Note: the PDK is modified. The flow below ran on IHP SG13G2 with a modified .lib file, in which the cells' delays, pin capacitances and power were randomly rescaled. The results are therefore not those of the original IHP SG13G2. The other PDK files (.lef, .gds, wire RC) are unchanged.

[config.mk]
export PLATFORM = ihp-sg13g2
export DESIGN_NAME = dcache_ctrl_flat
export DESIGN_NICKNAME = d
export VERILOG_FILES = /design/src/rtl/dcache_ctrl_if.sv /design/src/rtl/dcache_ctrl.sv /design/src/flat_wrapper.sv
export SDC_FILE = /design/constraint.sdc
export NUM_CORES = 2
export LEC_CHECK = 0
export ABC_AREA = 1
export BUFFER_PORTS_ARGS = -buffer_cell sg13g2_buf_4
export CAP_MARGIN = 20
export CORE_ASPECT_RATIO = 2
export CORE_MARGIN = 24
export CORE_UTILIZATION = 52
export CTS_CLUSTER_SIZE = 8
export DETAILED_ROUTE_END_ITERATION = 8
export GPL_ROUTABILITY_DRIVEN = 0
export LIB_FILES = /design/modified/sg13g2_stdcell_typ_1p20V_25C.lib
export PLACE_DENSITY = 0.79
export SYNTH_ARGS = -nofsm -noshare
export SYNTH_HDL_FRONTEND = slang
export SYNTH_SLANG_ARGS = --single-unit
export TNS_END_PERCENT = 50
[constraint.sdc]
create_clock -name clk -period 2.45 [get_ports clk]
set_input_delay 0.49 -clock clk [delete_from_list [all_inputs] [get_ports clk]]
set_output_delay 0.49 -clock clk [all_outputs]
set_load 0.1 [all_outputs]
[src/rtl/dcache_ctrl_if.sv]
// dcache_ctrl_if: bundles the pipeline-side access port and the backing-memory
// beat port of the data cache controller.
//   cpu_req/cpu_we/cpu_addr/cpu_wdata : memory-stage access (pipeline -> cache)
//   cpu_rdata/stall                   : load data and pipeline freeze (cache -> pipeline)
//   mem_req/mem_we/mem_addr/mem_wdata : beat request (cache -> memory)
//   mem_ready/mem_rdata               : beat completion and read data (memory -> cache)
// Modport slave is the cache's view; master is the surrounding system's view.
interface dcache_ctrl_if;
  logic        cpu_req;
  logic        cpu_we;
  logic [31:0] cpu_addr;
  logic [31:0] cpu_wdata;
  logic [31:0] cpu_rdata;
  logic        stall;
  logic        mem_req;
  logic        mem_we;
  logic [31:0] mem_addr;
  logic [31:0] mem_wdata;
  logic        mem_ready;
  logic [31:0] mem_rdata;

  modport slave (
    input  cpu_req, cpu_we, cpu_addr, cpu_wdata,
    output cpu_rdata, stall,
    output mem_req, mem_we, mem_addr, mem_wdata,
    input  mem_ready, mem_rdata
  );

  modport master (
    output cpu_req, cpu_we, cpu_addr, cpu_wdata,
    input  cpu_rdata, stall,
    input  mem_req, mem_we, mem_addr, mem_wdata,
    output mem_ready, mem_rdata
  );
endinterface

[src/rtl/dcache_ctrl.sv]
// dcache_ctrl: direct-mapped, write-through, no-write-allocate data cache.
// Load hits return data in the same cycle; load misses refill a 4-word line
// one beat at a time; every store is written through as a single beat.
//   clk  : rising-edge clock
//   rst  : asynchronous active-high reset
//   bus  : dcache_ctrl_if.slave (pipeline access port + backing-memory port)
// stall and cpu_rdata are combinational; all mem_* outputs are registered.
module dcache_ctrl #(
  parameter int unsigned LINES = 16,
  parameter int unsigned WORDS = 4
) (
  input logic          clk,
  input logic          rst,
  dcache_ctrl_if.slave bus
);
  localparam int unsigned IW = $clog2(LINES);
  localparam int unsigned OW = $clog2(WORDS);
  localparam int unsigned TW = 32 - 2 - OW - IW;

  typedef enum logic [1:0] {IDLE, REFILL, WRITE, WDONE} state_e;

  // Cache storage: only valid bits are reset.
  logic [LINES-1:0] valid_q;
  logic [TW-1:0]    tag_mem  [LINES];
  logic [31:0]      data_mem [LINES][WORDS];

  state_e        state_q, state_d;
  logic [OW-1:0] beat_q, beat_d;
  logic [IW-1:0] idx_q, idx_d;
  logic [TW-1:0] tag_q, tag_d;
  logic [OW-1:0] off_q, off_d;
  logic          mem_req_q, mem_req_d;
  logic          mem_we_q, mem_we_d;
  logic [31:0]   mem_addr_q, mem_addr_d;
  logic [31:0]   mem_wdata_q, mem_wdata_d;

  logic          stall_c;
  logic [31:0]   rdata_c;
  logic          inval_c;   // clear valid of the missing line
  logic          fill_c;    // write one refill beat into the line
  logic          done_c;    // last refill beat: install tag, set valid
  logic          upd_c;     // write-through store hit: update cached word

  // Request address decode.
  logic [OW-1:0] cpu_off_c;
  logic [IW-1:0] cpu_idx_c;
  logic [TW-1:0] cpu_tag_c;
  logic          hit_c;
  logic          unused_addr_c;

  assign cpu_off_c     = bus.cpu_addr[2 +: OW];
  assign cpu_idx_c     = bus.cpu_addr[2+OW +: IW];
  assign cpu_tag_c     = bus.cpu_addr[31 -: TW];
  assign unused_addr_c = ^bus.cpu_addr[1:0];
  assign hit_c         = bus.cpu_req & valid_q[cpu_idx_c] & (tag_mem[cpu_idx_c] == cpu_tag_c);

  // Next-state and output logic.
  always_comb begin
    state_d     = state_q;
    beat_d      = beat_q;
    idx_d       = idx_q;
    tag_d       = tag_q;
    off_d       = off_q;
    mem_req_d   = mem_req_q;
    mem_we_d    = mem_we_q;
    mem_addr_d  = mem_addr_q;
    mem_wdata_d = mem_wdata_q;
    stall_c     = 1'b0;
    rdata_c     = '0;
    inval_c     = 1'b0;
    fill_c      = 1'b0;
    done_c      = 1'b0;
    upd_c       = 1'b0;

    case (state_q)
      IDLE: begin
        if (bus.cpu_req) begin
          if (bus.cpu_we) begin
            stall_c     = 1'b1;
            idx_d       = cpu_idx_c;
            tag_d       = cpu_tag_c;
            off_d       = cpu_off_c;
            mem_req_d   = 1'b1;
            mem_we_d    = 1'b1;
            mem_addr_d  = {bus.cpu_addr[31:2], 2'b00};
            mem_wdata_d = bus.cpu_wdata;
            state_d     = WRITE;
          end else if (hit_c) begin
            rdata_c = data_mem[cpu_idx_c][cpu_off_c];
          end else begin
            // Invalidate now so an aborted refill never leaves a half-filled valid line.
            stall_c    = 1'b1;
            inval_c    = 1'b1;
            idx_d      = cpu_idx_c;
            tag_d      = cpu_tag_c;
            beat_d     = '0;
            mem_req_d  = 1'b1;
            mem_we_d   = 1'b0;
            mem_addr_d = {cpu_tag_c, cpu_idx_c, {OW{1'b0}}, 2'b00};
            state_d    = REFILL;
          end
        end
      end

      REFILL: begin
        stall_c = 1'b1;
        if (bus.mem_ready) begin
          fill_c     = 1'b1;
          beat_d     = beat_q + OW'(1);
          mem_addr_d = {tag_q, idx_q, beat_d, 2'b00};
          if (beat_q == OW'(WORDS - 1)) begin
            done_c    = 1'b1;
            mem_req_d = 1'b0;
            state_d   = IDLE;
          end
        end
      end

      WRITE: begin
        stall_c = 1'b1;
        if (bus.mem_ready) begin
          upd_c     = valid_q[idx_q] & (tag_mem[idx_q] == tag_q);
          mem_req_d = 1'b0;
          mem_we_d  = 1'b0;
          state_d   = WDONE;
        end
      end

      // Store retires here; the held request is not looked at again.
      WDONE: state_d = IDLE;

      default: state_d = IDLE;
    endcase
  end

  // Control and memory-port registers.
  always_ff @(posedge clk or posedge rst) begin
    if (rst) begin
      state_q     <= IDLE;
      beat_q      <= '0;
      idx_q       <= '0;
      tag_q       <= '0;
      off_q       <= '0;
      mem_req_q   <= 1'b0;
      mem_we_q    <= 1'b0;
      mem_addr_q  <= '0;
      mem_wdata_q <= '0;
    end else begin
      state_q     <= state_d;
      beat_q      <= beat_d;
      idx_q       <= idx_d;
      tag_q       <= tag_d;
      off_q       <= off_d;
      mem_req_q   <= mem_req_d;
      mem_we_q    <= mem_we_d;
      mem_addr_q  <= mem_addr_d;
      mem_wdata_q <= mem_wdata_d;
    end
  end

  // Valid bits.
  always_ff @(posedge clk or posedge rst) begin
    if (rst) begin
      valid_q <= '0;
    end else begin
      if (inval_c) valid_q[cpu_idx_c] <= 1'b0;
      if (done_c)  valid_q[idx_q]     <= 1'b1;
    end
  end

  // Tag and data arrays.
  always_ff @(posedge clk) begin
    if (fill_c) data_mem[idx_q][beat_q] <= bus.mem_rdata;
    if (done_c) tag_mem[idx_q]          <= tag_q;
    if (upd_c)  data_mem[idx_q][off_q]  <= mem_wdata_q;
  end

  assign bus.stall     = stall_c;
  assign bus.cpu_rdata = rdata_c;
  assign bus.mem_req   = mem_req_q;
  assign bus.mem_we    = mem_we_q;
  assign bus.mem_addr  = mem_addr_q;
  assign bus.mem_wdata = mem_wdata_q;
endmodule

[src/flat_wrapper.sv]
// flat-port wrapper written by rule: the top's interface ports become plain ports
module dcache_ctrl_flat 
#(
  parameter int unsigned LINES = 16,
  parameter int unsigned WORDS = 4
)
  (clk, rst, bus_cpu_req, bus_cpu_we, bus_cpu_addr, bus_cpu_wdata, bus_cpu_rdata, bus_stall, bus_mem_req, bus_mem_we, bus_mem_addr, bus_mem_wdata, bus_mem_ready, bus_mem_rdata);
  dcache_ctrl_if bus_i ();
  input logic clk;
  input logic rst;
  input wire logic [$bits(bus_i.cpu_req)-1:0] bus_cpu_req;
  input wire logic [$bits(bus_i.cpu_we)-1:0] bus_cpu_we;
  input wire logic [$bits(bus_i.cpu_addr)-1:0] bus_cpu_addr;
  input wire logic [$bits(bus_i.cpu_wdata)-1:0] bus_cpu_wdata;
  output wire logic [$bits(bus_i.cpu_rdata)-1:0] bus_cpu_rdata;
  output wire logic [$bits(bus_i.stall)-1:0] bus_stall;
  output wire logic [$bits(bus_i.mem_req)-1:0] bus_mem_req;
  output wire logic [$bits(bus_i.mem_we)-1:0] bus_mem_we;
  output wire logic [$bits(bus_i.mem_addr)-1:0] bus_mem_addr;
  output wire logic [$bits(bus_i.mem_wdata)-1:0] bus_mem_wdata;
  input wire logic [$bits(bus_i.mem_ready)-1:0] bus_mem_ready;
  input wire logic [$bits(bus_i.mem_rdata)-1:0] bus_mem_rdata;
  assign bus_i.cpu_req = bus_cpu_req;
  assign bus_i.cpu_we = bus_cpu_we;
  assign bus_i.cpu_addr = bus_cpu_addr;
  assign bus_i.cpu_wdata = bus_cpu_wdata;
  assign bus_cpu_rdata = bus_i.cpu_rdata;
  assign bus_stall = bus_i.stall;
  assign bus_mem_req = bus_i.mem_req;
  assign bus_mem_we = bus_i.mem_we;
  assign bus_mem_addr = bus_i.mem_addr;
  assign bus_mem_wdata = bus_i.mem_wdata;
  assign bus_i.mem_ready = bus_mem_ready;
  assign bus_i.mem_rdata = bus_mem_rdata;
  dcache_ctrl #(.LINES(LINES), .WORDS(WORDS)) u_core (.clk(clk), .rst(rst), .bus(bus_i));
endmodule
[ihp-sg13g2_excerpts/config.mk]
# Some lines of ihp-sg13g2/config.mk
# A value set with ?= is a default, which the design's own settings replace.
export DONT_USE_CELLS += \
sg13g2_lgcp_1 \
sg13g2_sighold \
sg13g2_slgcp_1 \
sg13g2_dfrbp_2
export CORE_MARGIN ?= 17.5
export PLACE_DENSITY ?= 0.65
export MIN_ROUTING_LAYER    ?= Metal2
export MAX_ROUTING_LAYER    ?= Metal5
[ihp-sg13g2_excerpts/tech.lef]
# Some lines of ihp-sg13g2/lef/sg13g2_tech.lef
LAYER Metal2
  TYPE ROUTING ;
  DIRECTION VERTICAL ;
  PITCH 0.48 ;
  WIDTH 0.20 ;
END Metal2
LAYER Metal3
  TYPE ROUTING ;
  DIRECTION HORIZONTAL ;
  PITCH 0.42 ;
  WIDTH 0.20 ;
END Metal3
LAYER Metal4
  TYPE ROUTING ;
  DIRECTION VERTICAL ;
  PITCH 0.48 ;
  WIDTH 0.20 ;
END Metal4
LAYER Metal5
  TYPE ROUTING ;
  DIRECTION HORIZONTAL ;
  PITCH 0.42 ;
  WIDTH 0.20 ;
END Metal5
# Some lines of ihp-sg13g2/lef/sg13g2_stdcell.lef
SITE CoreSite
  CLASS CORE ;
  SIZE 0.48 BY 3.78 ;
END CoreSite
[ihp-sg13g2_excerpts/setRC.tcl]
# Some lines of ihp-sg13g2/setRC.tcl
# kohm/um and pF/um, for estimates until the routed wires are extracted.
set_layer_rc -layer Metal2 -resistance 2.53519E-03 -capacitance 1.69121E-04
set_layer_rc -layer Metal3 -resistance 1.54329E-03 -capacitance 1.82832E-04
set_layer_rc -layer Metal4 -resistance 6.31424E-04 -capacitance 1.66454E-04
set_layer_rc -layer Metal5 -resistance 6.84051E-04 -capacitance 8.57431E-05
set_wire_rc -signal -resistance 2.07259E-03 -capacitance 1.73072E-04
set_wire_rc -clock -resistance 2.48603E-03 -capacitance 1.44812E-04
[ihp-sg13g2_excerpts/modified/cells.lib]
/* modified .lib (not the original values) */
/* Excerpt of the modified library that the flow read. Cells: for some kinds of gate, the type with
   the most instances after synthesis. It also covers part of the worst setup path after synthesis.
   Some of that path's arcs have their delay table, with only the index points near the path's slews
   and loads. Where several tables fit an arc's edges, the slowest sets its delay; tables that set
   no delay on this path are left out. The other tables are samples, cut to their first index
   points. Everything else is left out. */
/* /design/modified/sg13g2_stdcell_typ_1p20V_25C.lib (modified) */
library (sg13g2_stdcell_typ_1p20V_25C) {
  delay_model : table_lookup;
  capacitive_load_unit (1,pf);
  leakage_power_unit : "1pW";
  time_unit : "1ns";
  voltage_unit : "1V";
  nom_voltage : 1.2;
  power_lut_template (POWER_7x7ds1) {
    variable_1 : input_transition_time;
    variable_2 : total_output_net_capacitance;
  }
  lu_table_template (TIMING_DELAY_7x7ds1) {
    variable_1 : input_net_transition;
    variable_2 : total_output_net_capacitance;
  }
  power_lut_template (passive_POWER_7x1ds1) {
    variable_1 : input_transition_time;
  }
  cell (sg13g2_a21oi_1) {
    area : 9.072;
    cell_leakage_power : 117.911;
    pin (Y) {
      direction : "output";
      function : "!((A1*A2)+B1)";
      max_capacitance : 0.3;
      timing () {
        related_pin : "B1";
        timing_sense : negative_unate;
        timing_type : combinational;
        when : "(A1 * !A2)";
        cell_rise (TIMING_DELAY_7x7ds1) {
          index_1 ("0.0186, 0.0966, 0.174");
          index_2 ("0.001, 0.0234");
          values ( \
            "0.0318613, 0.128075", \
            "0.0514614, 0.153446", \
            "0.0634052, 0.177641" \
          );
        }
      }
      internal_power () {
        related_pin : "B1";
        rise_power (POWER_7x7ds1) {
          index_1 ("0.0186, 0.0966");
          index_2 ("0.001, 0.0234, 0.039");
          values ( \
            "0.00343946, 0.0041257, 0.0040624", \
            "0.00334829, 0.00374402, 0.00381768" \
          );
        }
      }
    }
    pin (A1) {
      direction : "input";
      capacitance : 0.00256183;
    }
    pin (A2) {
      direction : "input";
      capacitance : 0.00259207;
    }
    pin (B1) {
      direction : "input";
      capacitance : 0.00244655;
    }
  }
  cell (sg13g2_and2_1) {
    area : 9.072;
    cell_leakage_power : 90.8226;
    pin (X) {
      direction : "output";
      function : "(A*B)";
      max_capacitance : 0.3;
      timing () {
        related_pin : "B";
        timing_sense : positive_unate;
        timing_type : combinational;
        cell_rise (TIMING_DELAY_7x7ds1) {
          index_1 ("0.0186, 0.0966");
          index_2 ("0.001, 0.0234");
          values ( \
            "0.0559829, 0.110369", \
            "0.0804078, 0.135417" \
          );
        }
      }
    }
    pin (A) {
      direction : "input";
      capacitance : 0.00190692;
    }
    pin (B) {
      direction : "input";
      capacitance : 0.00190209;
    }
  }
  cell (sg13g2_buf_1) {
    area : 7.2576;
    cell_leakage_power : 86.0473;
    pin (X) {
      direction : "output";
      function : "A";
      max_capacitance : 0.3;
      internal_power () {
        related_pin : "A";
        rise_power (POWER_7x7ds1) {
          index_1 ("0.0186, 0.0966, 0.174");
          index_2 ("0.001, 0.0234, 0.039");
          values ( \
            "0.00811448, 0.00869668, 0.00868172", \
            "0.00772913, 0.00820634, 0.00831539", \
            "0.00778308, 0.00813315, 0.00814539" \
          );
        }
      }
    }
    pin (A) {
      direction : "input";
      capacitance : 0.00185598;
    }
  }
  cell (sg13g2_buf_4) {
    area : 14.5152;
    pin (X) {
      direction : "output";
      function : "A";
      max_capacitance : 1.2;
      timing () {
        related_pin : "A";
        timing_sense : positive_unate;
        timing_type : combinational;
        cell_fall (TIMING_DELAY_7x7ds1) {
          index_1 ("0.0186, 0.0966");
          index_2 ("0.001, 0.0936");
          values ( \
            "0.0537024, 0.108916", \
            "0.0858668, 0.141947" \
          );
        }
      }
    }
    pin (A) {
      direction : "input";
      capacitance : 0.00303576;
    }
  }
  cell (sg13g2_dfrbpq_1) {
    area : 48.9888;
    cell_leakage_power : 393.097;
    pin (Q) {
      direction : "output";
      function : "IQ";
      max_capacitance : 0.3;
      timing () {
        related_pin : "CLK";
        timing_sense : non_unate;
        timing_type : rising_edge;
        cell_rise (TIMING_DELAY_7x7ds1) {
          index_1 ("0.0186, 0.0966, 0.174");
          index_2 ("0.001, 0.0234");
          values ( \
            "0.112545, 0.15952", \
            "0.139596, 0.186985", \
            "0.158077, 0.20538" \
          );
        }
      }
    }
    pin (CLK) {
      direction : "input";
      capacitance : 0.00240962;
      internal_power () {
        rise_power (passive_POWER_7x1ds1) {
          index_1 ("0.0186, 0.0966, 0.174");
          values ( \
            "0.0164597, 0.0158841, 0.0159235" \
          );
        }
      }
    }
    pin (D) {
      direction : "input";
      capacitance : 0.00123507;
    }
    pin (RESET_B) {
      direction : "input";
      capacitance : 0.00442539;
    }
    ff (IQ,IQN) {
      clear : "RESET_B'";
      clocked_on : "CLK";
      next_state : "D";
    }
  }
  cell (sg13g2_inv_1) {
    area : 5.4432;
    cell_leakage_power : 39.692;
    pin (Y) {
      direction : "output";
      function : "!(A)";
      max_capacitance : 0.3;
    }
    pin (A) {
      direction : "input";
      capacitance : 0.00232263;
    }
  }
  cell (sg13g2_inv_4) {
    area : 10.8864;
    pin (Y) {
      direction : "output";
      function : "!(A)";
      max_capacitance : 1.2;
      timing () {
        related_pin : "A";
        timing_sense : negative_unate;
        timing_type : combinational;
        cell_rise (TIMING_DELAY_7x7ds1) {
          index_1 ("0.0186, 0.0966");
          index_2 ("0.001, 0.0936, 0.156");
          values ( \
            "0.0120312, 0.0607749, 0.0920275", \
            "0.0223675, 0.0913133, 0.123775" \
          );
        }
      }
    }
    pin (A) {
      direction : "input";
      capacitance : 0.00908909;
    }
  }
  cell (sg13g2_mux2_1) {
    area : 18.144;
    cell_leakage_power : 204.461;
    pin (X) {
      direction : "output";
      function : "(!S*A0)+(S*A1)";
      max_capacitance : 0.3;
      timing () {
        related_pin : "A0";
        timing_sense : positive_unate;
        timing_type : combinational;
        cell_rise (TIMING_DELAY_7x7ds1) {
          index_1 ("0.0186, 0.0966");
          index_2 ("0.001, 0.0234");
          values ( \
            "0.0785401, 0.148746", \
            "0.113845, 0.184382" \
          );
        }
      }
    }
    pin (A0) {
      direction : "input";
      capacitance : 0.002002;
    }
    pin (A1) {
      direction : "input";
      capacitance : 0.00207692;
    }
    pin (S) {
      direction : "input";
      capacitance : 0.00363622;
    }
  }
  cell (sg13g2_nand2_1) {
    area : 7.2576;
    cell_leakage_power : 65.8089;
    pin (Y) {
      direction : "output";
      function : "!(A*B)";
      max_capacitance : 0.3;
      timing () {
        related_pin : "B";
        timing_sense : negative_unate;
        timing_type : combinational;
        cell_fall (TIMING_DELAY_7x7ds1) {
          index_1 ("0.0186, 0.0966");
          index_2 ("0.001, 0.0234");
          values ( \
            "0.0434755, 0.158937", \
            "0.0740211, 0.204674" \
          );
        }
      }
    }
    pin (A) {
      direction : "input";
      capacitance : 0.00239532;
    }
    pin (B) {
      direction : "input";
      capacitance : 0.00247184;
    }
  }
  cell (sg13g2_nor2_1) {
    area : 7.2576;
    cell_leakage_power : 75.4604;
    pin (Y) {
      direction : "output";
      function : "!(A+B)";
      max_capacitance : 0.3;
    }
    pin (A) {
      direction : "input";
      capacitance : 0.00301027;
    }
    pin (B) {
      direction : "input";
      capacitance : 0.00288987;
    }
  }
  cell (sg13g2_nor2_2) {
    area : 10.8864;
    pin (Y) {
      direction : "output";
      function : "!(A+B)";
      max_capacitance : 0.3;
      timing () {
        related_pin : "B";
        timing_sense : negative_unate;
        timing_type : combinational;
        cell_fall (TIMING_DELAY_7x7ds1) {
          index_1 ("0.0186, 0.0966");
          index_2 ("0.001, 0.0234");
          values ( \
            "0.0209425, 0.050467", \
            "0.0409513, 0.0922728" \
          );
        }
      }
    }
    pin (A) {
      direction : "input";
      capacitance : 0.00574529;
    }
    pin (B) {
      direction : "input";
      capacitance : 0.00554828;
    }
  }
  cell (sg13g2_o21ai_1) {
    area : 9.072;
    cell_leakage_power : 96.2464;
    pin (Y) {
      direction : "output";
      function : "!((A1+A2)*B1)";
      max_capacitance : 0.3;
      timing () {
        related_pin : "A1";
        timing_sense : negative_unate;
        timing_type : combinational;
        cell_rise (TIMING_DELAY_7x7ds1) {
          index_1 ("0.0186, 0.0966");
          index_2 ("0.001, 0.0234, 0.039");
          values ( \
            "0.0668415, 0.223627, 0.330984", \
            "0.0953483, 0.256032, 0.363672" \
          );
        }
      }
    }
    pin (A1) {
      direction : "input";
      capacitance : 0.00266352;
    }
    pin (A2) {
      direction : "input";
      capacitance : 0.00263907;
    }
    pin (B1) {
      direction : "input";
      capacitance : 0.00253561;
    }
  }
  cell (sg13g2_tiehi) {
    area : 7.2576;
    cell_leakage_power : 55.1628;
    pin (L_HI) {
      direction : "output";
      function : "1";
    }
  }
  cell (sg13g2_xnor2_1) {
    area : 14.5152;
    cell_leakage_power : 169.447;
    pin (Y) {
      direction : "output";
      function : "!(A^B)";
      max_capacitance : 0.3;
      timing () {
        related_pin : "A";
        timing_sense : non_unate;
        timing_type : combinational;
        cell_rise (TIMING_DELAY_7x7ds1) {
          index_1 ("0.0186, 0.0966, 0.174");
          index_2 ("0.001, 0.0234");
          values ( \
            "0.0451488, 0.154724", \
            "0.0680084, 0.181424", \
            "0.0822092, 0.204485" \
          );
        }
      }
    }
    pin (A) {
      direction : "input";
      capacitance : 0.00483474;
    }
    pin (B) {
      direction : "input";
      capacitance : 0.00437595;
    }
  }
}
The following results are with the modified .lib, not the original.
# ---- Word level (Yosys, flattened, before mapping)
# Memory sizes are Yosys's and may differ from the RTL's.
# Index checks and enable logic that the tools add are counted.
dict set report totals {
  output_inout_bits 99
  inputBits 101
  mem_count 2
  reg_bits 116
  word_cells 390
  ram_bits 2432
}
# memory words width read_ports rd_ports_with_merged_regs wr line
set mem_list {}
lappend mem_list {u_core.data_mem 16 128 1 0 1 dcache_ctrl.sv:25} ;# logic [31:0] data_mem [LINES][WORDS];
lappend mem_list {u_core.tag_mem 16 24 2 0 1 dcache_ctrl.sv:24} ;# logic [TW-1:0] tag_mem [LINES];
dict set report classes {
  n_bitwise 137
  n_eq_ne 14
  n_lt_le_gt_ge 9
  muxes 201
  n_reduce_logical 16
  addsub 1
}
# op count
set op_table {}
lappend op_table {{2-to-1 mux 32 bit} 12}
lappend op_table {{2-to-1 mux 128 bit} 2}
lappend op_table {{2-to-1 mux 1 bit} 158}
lappend op_table {{demux 32 bit (select 2 bit)} 2}
lappend op_table {{bitwise OR 1 bit} 128}
lappend op_table {{binary-select mux 32 bit (select 2 bit)} 1}
lappend op_table {{case mux 32 bit (2 select lines)} 1}
lappend op_table {{== test 24 bit} 2}
lappend op_table {{2-to-1 mux 24 bit} 2}
lappend op_table {{2-to-1 mux 16 bit} 2}
lappend op_table {{2-to-1 mux 2 bit} 10}
lappend op_table {{bitwise AND 16 bit} 1}
lappend op_table {{NOT 16 bit} 1}
lappend op_table {{bitwise OR 16 bit} 1}
lappend op_table {{!= test 2 bit (second input constant)} 6}
lappend op_table {{less-than comparator 4 x 5 -> 1 bit (second input constant)} 2}
lappend op_table {{AND reduction 5 bit} 2}
lappend op_table {{greater-or-equal comparator 3 bit (second input constant)} 3}
lappend op_table {{NOT 2 -> 3 bit} 3}
lappend op_table {{binary-select mux 1 bit (select 4 bit)} 2}
lappend op_table {{demux 1 bit (select 4 bit)} 2}
lappend op_table {{greater-or-equal comparator 4 x 1 -> 1 bit (second input constant)} 2}
lappend op_table {{2-to-1 mux 4 bit} 2}
lappend op_table {{case mux 2 bit (4 select lines)} 1}
lappend op_table {{other kinds (18)} 30}

# ---- Longest topological paths before layout
dict set report depth {
  word_depth 11
  depth_mapped 25
  ltp_nobuf 17
}

# ---- Worst setup path before layout
# Ideal clock, no wire load.
dict set report synth_path {
  path_type {input to output}
  start {in bus_cpu_addr[4]}
  end {out bus_cpu_rdata[10]}
  stages 23
  slack_ns -0.403
  required_time_ns 1.960
  path_buffers 8
  t_arrival_ns 2.363
  cell_sequence {buf_8 -> inv_4 -> nor2_2 -> buf_8 -> buf_8 -> buf_8 -> buf_8 -> a22oi_1 -> a21oi_1 -> a21oi_1 -> and2_1 -> buf_2 -> nor2_1 -> nor2_1 -> nand2_1 -> nor2_1 -> nand2_1 -> nor2_1 -> and2_1 -> nand2_1 -> buf_4 -> buf_8 -> nor2_1}
}
dict set report synth_between {
  elab_chain_len 8
  word_cells_on_any_way 14
  cone_classes {1 x eq/ne; 9 x mux; 2 x bitwise; 2 x memory}
}
# element line
set synth_lines {}
lappend synth_lines {{start: declaration} flat_wrapper.sv:13} ;# input wire logic [$bits(bus_i.cpu_addr)-1:0] bus_cpu_addr;
lappend synth_lines {{memory (16 x 128 bit) or binary-select mux 1 bit (select 4 bit) (tied branches)} --}
lappend synth_lines {{binary-select mux 32 bit (select 2 bit) or 2-to-1 mux 1 bit (tied branches)} {dcache_ctrl.sv:89, dcache_ctrl.sv:55}}
lappend synth_lines {{2-to-1 mux 32 bit (implied by the code) or bitwise AND 1 bit (tied branches) (2 in series)} {dcache_ctrl.sv:89, dcache_ctrl.sv:55}}
lappend synth_lines {{2-to-1 mux 32 bit *} dcache_ctrl.sv:88} ;# end else if (hit_c) begin
lappend synth_lines {{2-to-1 mux 32 bit *} dcache_ctrl.sv:78} ;# if (bus.cpu_we) begin
lappend synth_lines {{2-to-1 mux 32 bit *} dcache_ctrl.sv:77} ;# if (bus.cpu_req) begin
lappend synth_lines {{2-to-1 mux 32 bit *} dcache_ctrl.sv:75} ;# case (state_q)
lappend synth_lines {{end: declaration} flat_wrapper.sv:15} ;# output wire logic [$bits(bus_i.cpu_rdata)-1:0] bus_cpu_rdata;
# Every way passes the cells marked *; elsewhere a longest branch is shown, timed or not. The select of a mux whose other input is x is not followed.

# ---- Worst setup path in the final report
dict set report layout_path {
  start {in bus_cpu_addr[4]}
  end {out bus_cpu_rdata[7]}
}
# The elaborated chain is that of the path after synthesis.

# ---- The excerpt's cells in the synthesized netlist
# cell_type count total_area_um2
set synth_cells_by_type {}
lappend synth_cells_by_type {a21oi_1 4287 38891.7}
lappend synth_cells_by_type {dfrbpq_1 2546 124725.5}
lappend synth_cells_by_type {buf_1 737 5348.9}
lappend synth_cells_by_type {nor2_1 696 5051.3}
lappend synth_cells_by_type {buf_4 185 2685.3}
lappend synth_cells_by_type {inv_1 149 811.0}
lappend synth_cells_by_type {nand2_1 135 979.8}
lappend synth_cells_by_type {and2_1 66 598.8}
lappend synth_cells_by_type {nor2_2 61 664.1}
lappend synth_cells_by_type {mux2_1 32 580.6}
lappend synth_cells_by_type {xnor2_1 21 304.8}
lappend synth_cells_by_type {o21ai_1 19 172.4}
lappend synth_cells_by_type {inv_4 5 54.4}
lappend synth_cells_by_type {tiehi 1 7.3}
lappend synth_cells_by_type {{other types (22)} 3945 61642.1}
lappend synth_cells_by_type {total 12885 242517.8}

# ---- Slew, load and delay along the worst setup path after synthesis
# Ideal clock, no wire load.
dict set report synth_launch {
  path_type {input to output}
  input_arrival_ns 0.4900
}
# cell_type arc edge_in_out input_transition_ns fanout load_pF arc_delay_ns
set synth_arcs {}
lappend synth_arcs {buf_8 {A -> X} {fall -> fall} 0.0000 4 0.0229 0.0532}
lappend synth_arcs {inv_4 {A -> Y} {fall -> rise} 0.0202 3 0.0144 0.0194}
lappend synth_arcs {nor2_2 {B -> Y} {rise -> fall} 0.0163 1 0.0069 0.0280}
lappend synth_arcs {buf_8 {A -> X} {fall -> fall} 0.0243 4 0.0305 0.0655}
lappend synth_arcs {buf_8 {A -> X} {fall -> fall} 0.0233 10 0.0308 0.0652}
lappend synth_arcs {buf_8 {A -> X} {fall -> fall} 0.0234 10 0.0308 0.0652}
lappend synth_arcs {buf_8 {A -> X} {fall -> fall} 0.0234 10 0.0266 0.0639}
lappend synth_arcs {a22oi_1 {A1 -> Y} {fall -> rise} 0.0221 1 0.0025 0.0463}
lappend synth_arcs {a21oi_1 {A1 -> Y} {rise -> fall} 0.0452 1 0.0024 0.0400}
lappend synth_arcs {a21oi_1 {B1 -> Y} {fall -> rise} 0.0286 1 0.0019 0.0384}
lappend synth_arcs {and2_1 {B -> X} {rise -> rise} 0.0324 1 0.0022 0.0632}
lappend synth_arcs {buf_2 {A -> X} {rise -> rise} 0.0190 3 0.0098 0.0599}
lappend synth_arcs {nor2_1 {B -> Y} {rise -> fall} 0.0275 1 0.0030 0.0311}
lappend synth_arcs {nor2_1 {A -> Y} {fall -> rise} 0.0271 1 0.0024 0.0561}
lappend synth_arcs {nand2_1 {A -> Y} {rise -> fall} 0.0438 1 0.0030 0.0578}
lappend synth_arcs {nor2_1 {A -> Y} {fall -> rise} 0.0430 1 0.0026 0.0622}
lappend synth_arcs {nand2_1 {B -> Y} {rise -> fall} 0.0519 1 0.0028 0.0664}
lappend synth_arcs {nor2_1 {B -> Y} {fall -> rise} 0.0398 2 0.0043 0.0656}
lappend synth_arcs {and2_1 {A -> X} {rise -> rise} 0.0641 2 0.0050 0.0769}
lappend synth_arcs {nand2_1 {A -> Y} {rise -> fall} 0.0280 1 0.0029 0.0509}
lappend synth_arcs {buf_4 {A -> X} {fall -> fall} 0.0532 5 0.0264 0.0832}
lappend synth_arcs {buf_8 {A -> X} {fall -> fall} 0.0308 10 0.0282 0.0675}
lappend synth_arcs {nor2_1 {B -> Y} {fall -> rise} 0.0228 1 0.1000 0.6470}
dict set report synth_path_end {
  t_arrival_ns 2.3630
  required_time_ns 1.9600
  slack_ns -0.4030
}

The following results are with the modified .lib, not the original.
==> qor.txt <==
Outcome: finished, violations left
Failing checks: negative setup slack
DIE WIDTH: 531 um
CTS tree: built
Peak supply drop: 0.0176 V
Sequential share of the synthesized area: 51.4%
N_taps: 0
Share of cells above drive strength 1: 24.4%
I/O pin total: 200
# DRC: 0
Die Span Y: 1010 um
Setup Viol. Count Final: 43
Initial DRC Count: 16.8k
Post-layout minimum cycle time: 2950 ps
RSZ-0062 raised after global routing: true
First-pass GRT wire length: 1030000 um
Die area: 538000 sq um
Max-fanout violation count: 0
Area contributors post-synth: dfrbpq_1 51%, a21oi_1 16%, a21oi_2 8.3%, a22oi_1 6.7%, buf_8 4.6%
Final Core Density: 62.9%
Post-layout net count: 17.8k
Slew Viols, Final: 0
Final antenna diode count: 0
Total gr overflow: 0
Metal4 routed wirelength: 175000 um
Critical Path AT: 2460 ps
Post-DR vias/cell: 7.46
GR Layer Usage Metal3: 20.3%
Clock Path Buffers: 4
Clock slew at reported path FFs: 20 ps
Pwr Density: 667 nW/um^2
Type of origin of the critical path: primary input
Pre-Repair DR Iteration Count: 6
Hold WC Path Type: reg2reg
Most used routing layer: Metal2
Actual slew at the worst max-slew pin: 518 ps
Clock latency on the worst-skew pair: 370 ps
Avg WL per Cell: 43.2 um
Max Clock Freq: 0.338 GHz
Cell taking the most area after synthesis: dfrbpq_1
Area growth syn-to-layout: 20.3%
Most used flip-flop cell after synthesis: dfrbpq_1
Pin count of the biggest net entering global routing: 9
Max H-tree Level: 6
Placed Cells: 17.1k
Metal4 usage: 8.34%
Final hold viol count: 0
Max FO, Critical Path: 8
Crit Path Class: in2out
WL final: 764000 um
P_leak: 12100 nW
Syn Std Cell Area: 243000 sq um
Root buf cell: buf_16
Total power: 195 mW
Top-count cell post-synth: a21oi_1
Clk sink count: 2546
Initial antenna violation count: 3
DRT antenna net count: 0
# rows: 254
Setup ws final: -504 ps
Final cell count without fillers: 17.7k
Unique cell type count in the Yosys netlist: 36
CP Data Required Time: 1960 ps
Fin crit share: 121%
Commonest cells post-synth: 4287 x a21oi_1, 2546 x dfrbpq_1, 1496 x a22oi_1, 1381 x a21oi_2, 737 x buf_1
Syn avg cell area: 18.8 sq um
Slew headroom: 79.3%
GRT Metal2 Usage: 42.5%
Detailed Place HPWL: 587000 um
IO Port Bufs: 195
Routed wl Metal3: 254000 um
GRT Overall Usage: 17.1%
Via count: 132k
Clk_skew: 20.0 ps
Area of the core: 464000 sq um
Starting Density: 52.3%
Max-Cap Viols: 0
Post-synth top area share: 51.4%
Setup crit end kind: output port
TritonCTS buffer count: 392
Ys Warns: 1
Cell count after synthesis: 12.9k
Vias in the first global route: 116k
Synth Register Bits: 2546
Metal2 wire length: 332000 um
## critical path: stages
cell     delay [ps]
buf_16           50
inv_8            20
nor2_2          120
buf_2           100
buf_2            70
buf_2           100
a22oi_1          50
a21oi_1          70
nor2_2           60
and2_2          100
buf_2            80
nand2_1          40
nand3_1         140
nor2_2           90
nand2_2          70
nor2_2           80
and2_1           90
nand2_2         130
buf_8           140
buf_16           80
buf_16           60
buf_8            70
nor2_2           60
buf_8           110
## power by group
group          internal (mW)  switching, mW
sequential               111           6.33
clock                   33.2           11.7
combinational           14.3           18.0
total                    159           36.1
## layer usage
layer   part of all wire [%]  vias to the layer above
Metal1                     -                    56100
Metal4                    23                      428
Metal5                  0.33                        -
Metal2                    43                    62200
Metal3                    33                    13200
## repair_timing
| item | in CTS | in global routing |
|---|---|---|
| hold buffers | 0 | 0 |
| setup endpoints to repair | 2099 | 2106 |
| resized for setup | 532 | 1524 |
| setup buffers | 24 | 145 |
| gates cloned | 0 | 0 |
| pin swaps | 62 | 109 |
## cell type report
cell class	instances	area (sq um)
fillers	21600	172000
flip-flops and latches	2546	125000
multi-input cells	8408	87700
repair buffers	3747	42700
clock buffers	395	17900
tie cells	2434	17700
inverters	166	1050
## kinds of logic after synthesis
group                     count (synthesis)  share of synthesized area, %
AOI/OAI and AO/OA                      7184                          31.1
muxes                                    32                         0.239
buffers and inverters                  1929                          13.2
and+or+nand+nor                        1170                          3.94
xor gates and xnor gates                 22                         0.132
DFF                                    2546                          51.4
other                                     2                       0.00599
## per-stage QoR
stage	setup TNS (ps)	hold WS (ps)	area [sq um]	setup slack, ps
detailed placement	-435700	187	259000	-1520
CTS	-84670	10.3	280000	-553
global route	-41770	88.5	292000	-619
floorplan	-3170	179	261000	-322
finish	-14740	192	292000	-504
global placement	-384100	184	259000	-1490
## cell usage in the layout, fill, tap and decap left out, types with 2 or more instances in the layout
master	instances
tielo	2
nor4_2	32
nor2b_1	2
dfrbpq_1	2543
nand2_1	109
buf_1	1668
nand3b_1	9
nor2_2	123
inv_1	147
and3_2	7
and3_1	5
a21oi_2	1579
nor4_1	39
a22oi_1	1496
inv_2	8
buf_16	469
tiehi	2432
and2_1	56
xnor2_1	21
inv_8	6
nor3_1	56
nor3_2	20
o21ai_1	19
buf_2	1091
mux2_1	32
and2_2	10
nand2_2	49
dfrbpq_2	3
nor2_1	634
buf_4	468
and4_1	5
nand2b_1	3
a21oi_1	4089
buf_8	446
inv_4	4
nand3_1	9
## final timing paths
check	slack [ps]	depth (start not counted)	endpoint	startpoint
setup / recovery	-500	24	bus_cpu_rdata[7]	bus_cpu_addr[4]
hold / removal	190	2	u_core.data_mem[12][102]$_DFFE_PP_	u_core.data_mem[12][102]$_DFFE_PP_
setup reg to reg	-20	24	u_core.data_mem[0][7]$_DFFE_PP_	u_core.idx_q[1]$_DFFE_PP0P_
hold reg to reg	190	2	u_core.data_mem[12][102]$_DFFE_PP_	u_core.data_mem[12][102]$_DFFE_PP_
max in group asynchronous	1350	5	u_core.bus.mem_wdata[27]$_DFFE_PP0P_	rst
min in group asynchronous	440	2	u_core.bus.mem_addr[3]$_DFFE_PP0P_	rst
## sequential cells by signal (all words and copies together), names as in the netlist, 4 cells and up
signal	cells
u_core.data_mem	2048
u_core.valid_q	16
u_core.bus.mem_wdata	32
u_core.idx_q	4
u_core.tag_mem	384
u_core.bus.mem_addr	30
u_core.tag_q	24
No activity file was read; power rests on OpenSTA's default activity.
